$ cat src/rtl/regfile_mp_if.sv
// regfile_mp_if: groups the write lanes, read ports, PC alias and clear-control signals of regfile_mp.
// Latency: none of its own. It is a bundle of wires.
// Backpressure: none. Writes and reads are fire-and-forget. busy tells the writer that its writes are being dropped.
//
// Signals (master = decode/writeback side, slave = register file):
//   we_a/wa_a/wd_a, we_b/wa_b/wd_b : two write lanes. Lane B carries the younger instruction.
//   ra / rd                        : NRD packed read addresses / read data. Port k is at slice k.
//   r15                            : external PC value, returned for reads of the PC alias index
//   clr_req / busy / clr_done      : clear-sweep request, in-progress flag, completion pulse
//   wr_conflict                    : one-cycle pulse, both lanes wrote the same non-PC register
interface regfile_mp_if #(
  parameter int WIDTH = 32,
  parameter int NREGS = 16,
  parameter int NRD   = 3
);
  localparam int AW = $clog2(NREGS);

  logic                 we_a;
  logic [AW-1:0]        wa_a;
  logic [WIDTH-1:0]     wd_a;
  logic                 we_b;
  logic [AW-1:0]        wa_b;
  logic [WIDTH-1:0]     wd_b;
  logic [NRD*AW-1:0]    ra;
  logic [NRD*WIDTH-1:0] rd;
  logic [WIDTH-1:0]     r15;
  logic                 clr_req;
  logic                 busy;
  logic                 clr_done;
  logic                 wr_conflict;

  modport master (
    output we_a, wa_a, wd_a, we_b, wa_b, wd_b, ra, r15, clr_req,
    input  rd, busy, clr_done, wr_conflict
  );

  modport slave (
    input  we_a, wa_a, wd_a, we_b, wa_b, wd_b, ra, r15, clr_req,
    output rd, busy, clr_done, wr_conflict
  );
endinterface

$ cat src/rtl/regfile_mp.sv
// regfile_mp: NREGS x WIDTH register file with NRD read ports, two write lanes and a sequential clear engine.
// Latency: reads are combinational with zero cycles. Writes are visible the cycle after the edge, or in the same cycle with bypass.
// Backpressure: none. During a clear sweep (busy=1) all writes are dropped, and clr_req is ignored until the FSM is back in IDLE.
//
// Ports:
//   clk   : clock. All state changes on its rising edge.
//   reset : asynchronous, active-low. Clears the array, the FSM and the pulse outputs.
//   bus   : regfile_mp_if.slave. Carries the write lanes A/B, packed read ports ra/rd, the r15 PC alias,
//           clr_req/busy/clr_done and wr_conflict.
//
// Optional build macro REGFILE_BYPASS_EN: when defined, a read that hits an address being written
// this cycle returns the incoming write data. Lane B wins if both lanes hit it.
// When the macro is undefined, reads return the stored value and new data appears one cycle later.
//
// NREGS must be a power of two and at least 4. PC_IDX is an alias and is never stored.
module regfile_mp #(
  parameter int WIDTH  = 32,
  parameter int NREGS  = 16,
  parameter int NRD    = 3,
  parameter int PC_IDX = 15
) (
  input  logic          clk,
  input  logic          reset,
  regfile_mp_if.slave   bus
);

  localparam int AW = $clog2(NREGS);
  localparam logic [AW-1:0] PC_A   = AW'(PC_IDX);
  localparam logic [AW-1:0] LAST_A = AW'(NREGS - 1);

  // ---------------------------------------------------------------------------
  // Clear FSM
  // ---------------------------------------------------------------------------
  typedef enum logic [1:0] {
    ST_IDLE  = 2'd0,
    ST_CLEAR = 2'd1,
    ST_DONE  = 2'd2
  } state_t;

  state_t        state;
  state_t        state_nxt;
  logic [AW-1:0] cnt;
  logic          clearing;
  logic          done_pulse;

  // State register
  always_ff @(posedge clk or negedge reset) begin
    if (!reset) begin
      state <= ST_IDLE;
    end else begin
      state <= state_nxt;
    end
  end

  // Next-state logic. clr_req is only looked at in IDLE. Holding it high through DONE
  // therefore restarts the sweep one cycle after the clr_done pulse.
  always_comb begin
    state_nxt = state;
    case (state)
      ST_IDLE:  if (bus.clr_req) state_nxt = ST_CLEAR;
      ST_CLEAR: if (cnt == LAST_A) state_nxt = ST_DONE;
      ST_DONE:  state_nxt = ST_IDLE;
      default:  state_nxt = ST_IDLE;
    endcase
  end

  // Output decode. busy is high exactly for the NREGS clearing cycles.
  always_comb begin
    clearing   = 1'b0;
    done_pulse = 1'b0;
    case (state)
      ST_CLEAR: clearing   = 1'b1;
      ST_DONE:  done_pulse = 1'b1;
      default: begin
        clearing   = 1'b0;
        done_pulse = 1'b0;
      end
    endcase
  end

  assign bus.busy     = clearing;
  assign bus.clr_done = done_pulse;

  // Sweep index. It is loaded with 0 on the edge that enters CLEAR, so every sweep starts at reg 0,
  // even one that follows a reset that interrupted an earlier sweep.
  always_ff @(posedge clk or negedge reset) begin
    if (!reset) begin
      cnt <= '0;
    end else if (state == ST_IDLE && bus.clr_req) begin
      cnt <= '0;
    end else if (clearing) begin
      cnt <= cnt + AW'(1);
    end
  end

  // ---------------------------------------------------------------------------
  // Write qualification
  // ---------------------------------------------------------------------------
  // A lane write is effective only outside a sweep and to a real (non-PC) register.
  logic wr_ok_a;
  logic wr_ok_b;
  logic same_addr;

  assign wr_ok_a   = bus.we_a && !clearing && (bus.wa_a != PC_A);
  assign wr_ok_b   = bus.we_b && !clearing && (bus.wa_b != PC_A);
  assign same_addr = wr_ok_a && wr_ok_b && (bus.wa_a == bus.wa_b);

  logic wr_conflict_q;

  always_ff @(posedge clk or negedge reset) begin
    if (!reset) begin
      wr_conflict_q <= 1'b0;
    end else begin
      wr_conflict_q <= same_addr;
    end
  end

  assign bus.wr_conflict = wr_conflict_q;

  // ---------------------------------------------------------------------------
  // Storage
  // ---------------------------------------------------------------------------
  logic [WIDTH-1:0] mem [NREGS];

  // Lane B is assigned after lane A. On a same-address hit the younger instruction's data is
  // therefore the one that lands. mem[PC_IDX] is never written and stays at 0. Reads of that
  // index are served from r15.
  always_ff @(posedge clk or negedge reset) begin
    if (!reset) begin
      for (int i = 0; i < NREGS; i++) begin
        mem[i] <= '0;
      end
    end else if (clearing) begin
      mem[cnt] <= '0;
    end else begin
      if (wr_ok_a) mem[bus.wa_a] <= bus.wd_a;
      if (wr_ok_b) mem[bus.wa_b] <= bus.wd_b;
    end
  end

  // ---------------------------------------------------------------------------
  // Read ports
  // ---------------------------------------------------------------------------
  logic [WIDTH-1:0]     rd_port [NRD];
  logic [NRD*WIDTH-1:0] rd_flat;

  for (genvar k = 0; k < NRD; k++) begin : g_rd
    logic [AW-1:0] addr;

    assign addr = bus.ra[k*AW +: AW];

    always_comb begin
      rd_port[k] = mem[addr];
`ifdef REGFILE_BYPASS_EN
      // wr_ok_* already excludes sweep cycles and the PC index, so the bypass cannot leak
      // dropped data. Lane B is checked first so that it wins a same-address write.
      if (wr_ok_b && bus.wa_b == addr) begin
        rd_port[k] = bus.wd_b;
      end else if (wr_ok_a && bus.wa_a == addr) begin
        rd_port[k] = bus.wd_a;
      end
`endif
      // The PC alias overrides everything, including reset and sweep states.
      if (addr == PC_A) begin
        rd_port[k] = bus.r15;
      end
    end
  end

  always_comb begin
    rd_flat = '0;
    for (int k = 0; k < NRD; k++) begin
      rd_flat[k*WIDTH +: WIDTH] = rd_port[k];
    end
  end

  assign bus.rd = rd_flat;

endmodule

$ cat src/flat_wrapper.sv
// flat-port wrapper written by rule: the top's interface ports become plain ports
module regfile_mp_flat 
#(
  parameter int WIDTH  = 32,
  parameter int NREGS  = 16,
  parameter int NRD    = 3,
  parameter int PC_IDX = 15
)
  (clk, reset, bus_we_a, bus_wa_a, bus_wd_a, bus_we_b, bus_wa_b, bus_wd_b, bus_ra, bus_r15, bus_clr_req, bus_rd, bus_busy, bus_clr_done, bus_wr_conflict);
  regfile_mp_if #(.WIDTH(WIDTH), .NREGS(NREGS), .NRD(NRD)) bus_i ();
  input  logic clk;
  input  logic reset;
  input wire logic [$bits(bus_i.we_a)-1:0] bus_we_a;
  input wire logic [$bits(bus_i.wa_a)-1:0] bus_wa_a;
  input wire logic [$bits(bus_i.wd_a)-1:0] bus_wd_a;
  input wire logic [$bits(bus_i.we_b)-1:0] bus_we_b;
  input wire logic [$bits(bus_i.wa_b)-1:0] bus_wa_b;
  input wire logic [$bits(bus_i.wd_b)-1:0] bus_wd_b;
  input wire logic [$bits(bus_i.ra)-1:0] bus_ra;
  input wire logic [$bits(bus_i.r15)-1:0] bus_r15;
  input wire logic [$bits(bus_i.clr_req)-1:0] bus_clr_req;
  output wire logic [$bits(bus_i.rd)-1:0] bus_rd;
  output wire logic [$bits(bus_i.busy)-1:0] bus_busy;
  output wire logic [$bits(bus_i.clr_done)-1:0] bus_clr_done;
  output wire logic [$bits(bus_i.wr_conflict)-1:0] bus_wr_conflict;
  assign bus_i.we_a = bus_we_a;
  assign bus_i.wa_a = bus_wa_a;
  assign bus_i.wd_a = bus_wd_a;
  assign bus_i.we_b = bus_we_b;
  assign bus_i.wa_b = bus_wa_b;
  assign bus_i.wd_b = bus_wd_b;
  assign bus_i.ra = bus_ra;
  assign bus_i.r15 = bus_r15;
  assign bus_i.clr_req = bus_clr_req;
  assign bus_rd = bus_i.rd;
  assign bus_busy = bus_i.busy;
  assign bus_clr_done = bus_i.clr_done;
  assign bus_wr_conflict = bus_i.wr_conflict;
  regfile_mp #(.WIDTH(WIDTH), .NREGS(NREGS), .NRD(NRD), .PC_IDX(PC_IDX)) u_core (.clk(clk), .reset(reset), .bus(bus_i));
endmodule
$ cat config.mk
export PLATFORM = asap7
export DESIGN_NAME = regfile_mp_flat
export DESIGN_NICKNAME = d
export VERILOG_FILES = /design/src/rtl/regfile_mp_if.sv /design/src/rtl/regfile_mp.sv /design/src/flat_wrapper.sv
export SDC_FILE = /design/constraint.sdc
export NUM_CORES = 2
export LEC_CHECK = 0
export ABC_AREA = 1
export BUFFER_PORTS_ARGS = -buffer_cell BUFx4_ASAP7_75t_R
export CORE_MARGIN = 1
export CORE_UTILIZATION = 35
export CORNER = BC
export DETAILED_ROUTE_END_ITERATION = 7
export PLACE_DENSITY_LB_ADDON = 0.1
export SETUP_SLACK_MARGIN = 10.0
export SLEW_MARGIN = 20
export SYNTH_ARGS = -nofsm -noshare
export SYNTH_HDL_FRONTEND = slang
export SYNTH_SLANG_ARGS = --single-unit
$ cat constraint.sdc
# times in ps, capacitances in fF
create_clock -name clk -period 720 [get_ports clk]
set_clock_uncertainty 20 [all_clocks]
set_input_delay 72 -clock clk [delete_from_list [all_inputs] [get_ports clk]]
set_output_delay 72 -clock clk [all_outputs]
set_load 2 [all_outputs]
# Word-level counts from Yosys, hierarchy flattened
# Cells that the tools add are included.
[op_classes]
n_reduce_logical = 14
eq_ne = 11
n_addsub = 1
order_cmp = 9
bitwise = 8
muxes = 31
[op_table]
columns = ["operator", "count"]
rows = [
  ["two-way mux 512 bit", 4],
  ["bitwise mux 512 bit", 2],
  ["AND 512 bit", 1],
  ["inverter 512 bit", 1],
  ["binary-select mux 32 bit (select 4 bit)", 3],
  ["demux 32 bit (select 4 bit)", 3],
  ["two-way mux 32 bit", 12],
  ["greater-or-equal comparator 5 bit (second input constant)", 6],
  ["inverter 4 -> 5 bit", 6],
  ["equality test 4 bit (second input constant)", 4],
  ["< comparator 5 x 1 -> 1 bit (second input constant)", 3],
  ["logical AND 1 bit", 10],
  ["two-way mux 4 bit", 2],
  ["inequality test 4 bit (second input constant)", 2],
  ["adder 4 x 1 -> 4 bit (second input constant)", 1],
  ["equality test 4 bit", 1],
  ["two-way mux 2 bit", 2],
  ["one-hot mux 2 bit (2 select lines)", 1],
  ["equality test 2 x 1 -> 1 bit (second input constant)", 1],
  ["equality test 2 bit (second input constant)", 1],
  ["zero test 2 bit", 1],
  ["two-way mux 1 bit", 2],
  ["inequality test 2 x 1 -> 1 bit (second input constant)", 1],
  ["inequality test 2 bit (second input constant)", 1],
  ["3 further kinds", 3],
]
[totals]
ff_bits = 519
out_inout_bits = 99
wordCells = 93
inputBits = 121

# Longest topological paths before layout
[depth]
word_depth = 11
ltp_mapped = 11
depth_no_buf = 7

# Worst setup path before layout
# OpenSTA, ideal clock, no wires.
[synth_path]
path_kind = "input to output"
from = "input bus_ra[0]"
to = "output bus_rd[24]"
path_stages = 8
required_ps = 628.0
arrival_ps = 228.0
path_buffers = 4
slack_ps = 400.0
path_cell_list = "BUFx2 BUFx2 BUFx2 BUFx2 AOI211x1 OAI21x1 AOI21x1 AOI21x1"
[synth_via]
elab_chain_len = 5
word_cells_on_any_way = 6
classes_between = "eq/ne: 1; mux: 4; bitwise: 1"
[synth_lines]
columns = ["element", "line", "text"]
rows = [
  ["start, declared", "flat_wrapper.sv:19", "input wire logic [$bits(bus_i.ra)-1:0] bus_ra;"],
  ["inverter 4 -> 5 bit (implied by the code)", "regfile_mp.sv:153", "rd_port[k] = mem[addr];"],
  ["binary-select mux 32 bit (select 4 bit)", "regfile_mp.sv:153", ""],
  ["two-way mux 32 bit (implied by the code) (2 in series)", "regfile_mp.sv:153", ""],
  ["two-way mux 32 bit (*)", "regfile_mp.sv:164", "if (addr == PC_A) begin"],
  ["end, declared", "flat_wrapper.sv:22", "output wire logic [$bits(bus_i.rd)-1:0] bus_rd;"],
]
# Every way passes the cells marked *; elsewhere a longest branch is shown, timed or not. The select of a mux whose other input is x is not followed.

# Worst setup path after layout
[layout_path]
from = "input bus_ra[0]"
to = "output bus_rd[8]"
# Same word-level chain as after synthesis.

==> reports/results.ini <==
[synth]
post_synthesis_average_cell_area_um2 = 0.117
synth.distinct_cells = 31
synth.yosys.warnings = 1
synthesis.area_um2 = 849
synthesis.instances = 7285
flip_flop_and_latch_count_after_synthesis = 519
async_flop_share_pct = 100
synth-seq-area-share_pct = 23.2
synthFlopType = DFFASRHQNx1_ASAP7_75t_R

[power_and_ir_drop]
p_sw_share_pct = 50.3
clock_network_fraction_of_design_power_pct = 20.1
max-vdd-ir-drop_uv = 4960
p_leak_nw = 507
internal-power_mw = 3.18
total_power_mw = 6.40
seqPwrFrac_pct = 24.5
ratio_of_total_power_to_cell_area_mw_per_mm2 = 7090
switching_power_mw = 3.22
combPwrFrac_pct = 55.4

[clock_network]
cts_htree_levels = 2
cts_hold_buf = 41
cts_tree = done
clock_pin_slew_on_the_worst_setup_and_hold_paths_ps = 13
post-cts-setup-buffer-count = 0
worst_skew_pair.late_latency_ps = 75
clock_tree.buffer_depth = 3
root_buffer = BUFx16f_ASAP7_75t_R
postCtsResizedCells = 0
number_of_buffers_created_by_cts = 36
cts_sinks = 519

[timing]
max_slew.worst_pin.slew_ps = 276
final.min_clock_period_ps = 518
post-route-period-util_pct = 72.0
summed_negative_setup_slack_over_all_endpoints_ps = 0
report.final.slew_viol_count = 0
setup_violations = 0
final-hold-violation-count = 0
unrepaired_setup_endpoints_after_global_routing = false
max_slew_margin_pct = 13.6
final_critical_path_setup_slack_ps = 202
max_freq_mhz = 1930
hold_slack_ps = 11.9

[worst_setup_path]
setup.worst_path.class = input port to primary output
worstPathCellList = BUFx8 > INVx3 > BUFx3 > NAND2x1 > NAND2x1 > NAND2x1 > AOI21x1 > AOI21x1 > AOI21x1 > BUFx4
worst_setup_path_end_kind = primary output
timing.critical_path.required_ps = 628
crit_path_start_kind = input port
first_element_of_the_critical_path = bus_ra[0]
worst-endpoint-arrival_ps = 426
crit_buf_inv = 4
critPathMaxFanout = 38
critical_path.reg2reg.startpoint = u_core.state[1]$_DFFE_PN0P_
critPathTopFamily = buffers and inverters
slowest_stage = INVx3_ASAP7_75t_R
critical_path.max_stage_delay_ps = 100

[placement]
placed_cell_area_um2 = 875
dp.cells = 7952
post-place-ws_ps = 177
routabilityCongestion = 0.601
dp_hpwl_um = 24000
port_buffers = 219

[cells_and_area]
final_cells = 8077
final_common_cell = NAND2x1_ASAP7_75t_R
final_nets = 7715
final_layout_size_suffix_gt1_share_pct = 14.4
antennaDiodeCount = 0
postLayoutCoreUtil_pct = 37.4
post-route-cell-area_um2 = 903
sequential_cell_area_um2 = 197
layout_common_cells = NAND2x1_ASAP7_75t_R, OAI21x1_ASAP7_75t_R, AOI21x1_ASAP7_75t_R
area_used_by_multi_input_combinational_logic_um2 = 575
syn2layout_area_growth_pct = 6.40
fillerInstances = 12500

[drt]
routed_wirelength_um = 38700
first_iter_violations = 1307
route.antenna.remaining_nets = 0
m4RoutedLength_um = 4860
maxUsedRoutingLayer = M7
drt_drc_violations_left = 0
wirelength_m2_um = 14000
route.m3.wl_um = 18300
detailroute.via_count = 76500
firstDrtPassIters = 5
via_per_inst = 9.48
drt-wirelength-per-cell_um = 4.79

[die]
top_level_ports = 220
core_region_area_mm2 = 0.00242
dieWidth_um = 51.3
design.die.area_mm2 = 0.00263
std_cell_rows = 182
chipHeight_um = 51.3
initial_utilization_pct = 35.1

[run_status]
run_status = completed

[hold_path]
hold_path_class = input port to async pin

[grt]
grt_first_pass_wirelength_um = 50700
number_of_global_route_vias_before_repair = 62000
gr-usage-all-layers_pct = 17.2
grt_overflow = 0
grt_max_degree = 96

[job]
maxCapViolCount = 0

-- power by group through the flow --
stage          sequential, mW  clock (mW)  combinational, mW
3_5_place_dp             1.59           0               3.46
2_1_floorplan            1.54           0               2.75
5_1_grt                  1.59        1.32               3.63
6_report                 1.57        1.29               3.55
3_3_place_gp             1.59           0               3.43
4_1_cts                  1.57        1.28               3.47
-- worst paths after layout --
check | endpoint | slack [ps] | cells after the start
setup / recovery | bus_rd[8] | 202 | 10
hold / removal | u_core.mem[362]$_DFF_PN0_ | 12 | 3
setup reg to reg | u_core.mem[407]$_DFF_PN0_ | 255 | 9
hold reg to reg | u_core.mem[243]$_DFF_PN0_ | 18 | 1
max in group asynchronous | u_core.mem[14]$_DFF_PN0_ | 474 | 6
min in group clk | u_core.mem[404]$_DFF_PN0_ | 14 | 4
-- registers in the layout, indices dropped and copies added (netlist names) --
name / cells
u_core.state: 2
u_core.cnt: 4
u_core.bus.wr_conflict: 1
u_core.mem: 512
-- layer usage --
metal,up-vias,global-route usage [%]
M1,24200,-
M5,27,4.06
M7,-,0.0400
M6,9,0.327
M2,45000,39.1
M3,6696,34.6
M4,690,5.84
-- cells by family (layout without fill, tap and decap cells) --
logic type      count (synthesis)  in the layout  share of synthesized area [%]
compound gates               2700           2700                           36.3
simple gates                 2783           2783                           31.1
other cells                     1            519                        0.00515
flops                         519            519                           23.2
buf+inv                      1282           1100                           9.35
-- area by class of cell --
cell class / count / share of cell area, %
clock buffer: 58 / 2.11
clock inverter: 7 / 0.0791
inverter: 580 / 2.85
sequential: 519 / 21.8
timing repair buffer: 455 / 5.59
tap: 456 / 1.47
tie: 519 / 2.51
multi-input combinational: 5483 / 63.6
-- synthesized netlist by cell type, types with 8 or more instances --
cell type / count / area (µm²)
AND3x1_ASAP7_75t_R: 188 / 16.4
BUFx4_ASAP7_75t_R: 8 / 0.816
INVx1_ASAP7_75t_R: 578 / 25.3
AOI21x1_ASAP7_75t_R: 927 / 108
NOR2x1_ASAP7_75t_R: 807 / 70.6
NAND3x1_ASAP7_75t_R: 272 / 43.6
AND2x2_ASAP7_75t_R: 60 / 5.25
NAND2x1_ASAP7_75t_R: 1211 / 106
OR4x1_ASAP7_75t_R: 36 / 3.67
OR2x2_ASAP7_75t_R: 203 / 17.8
OAI21x1_ASAP7_75t_R: 1002 / 117
DFFASRHQNx1_ASAP7_75t_R: 519 / 197
BUFx2_ASAP7_75t_R: 601 / 43.8
OA211x2_ASAP7_75t_R: 125 / 14.6
AO21x1_ASAP7_75t_R: 382 / 33.4
BUFx4f_ASAP7_75t_R: 17 / 1.98
OA21x2_ASAP7_75t_R: 142 / 14.5
BUFx3_ASAP7_75t_R: 62 / 5.42
BUFx6f_ASAP7_75t_R: 12 / 1.75
AOI211x1_ASAP7_75t_R: 116 / 20.3
-- tightest hold or removal path: cells and delay by family --
kind | cells | cell delay [ps]
buffers and inverters | 3 | 40
(Power assumes the default switching activity.)
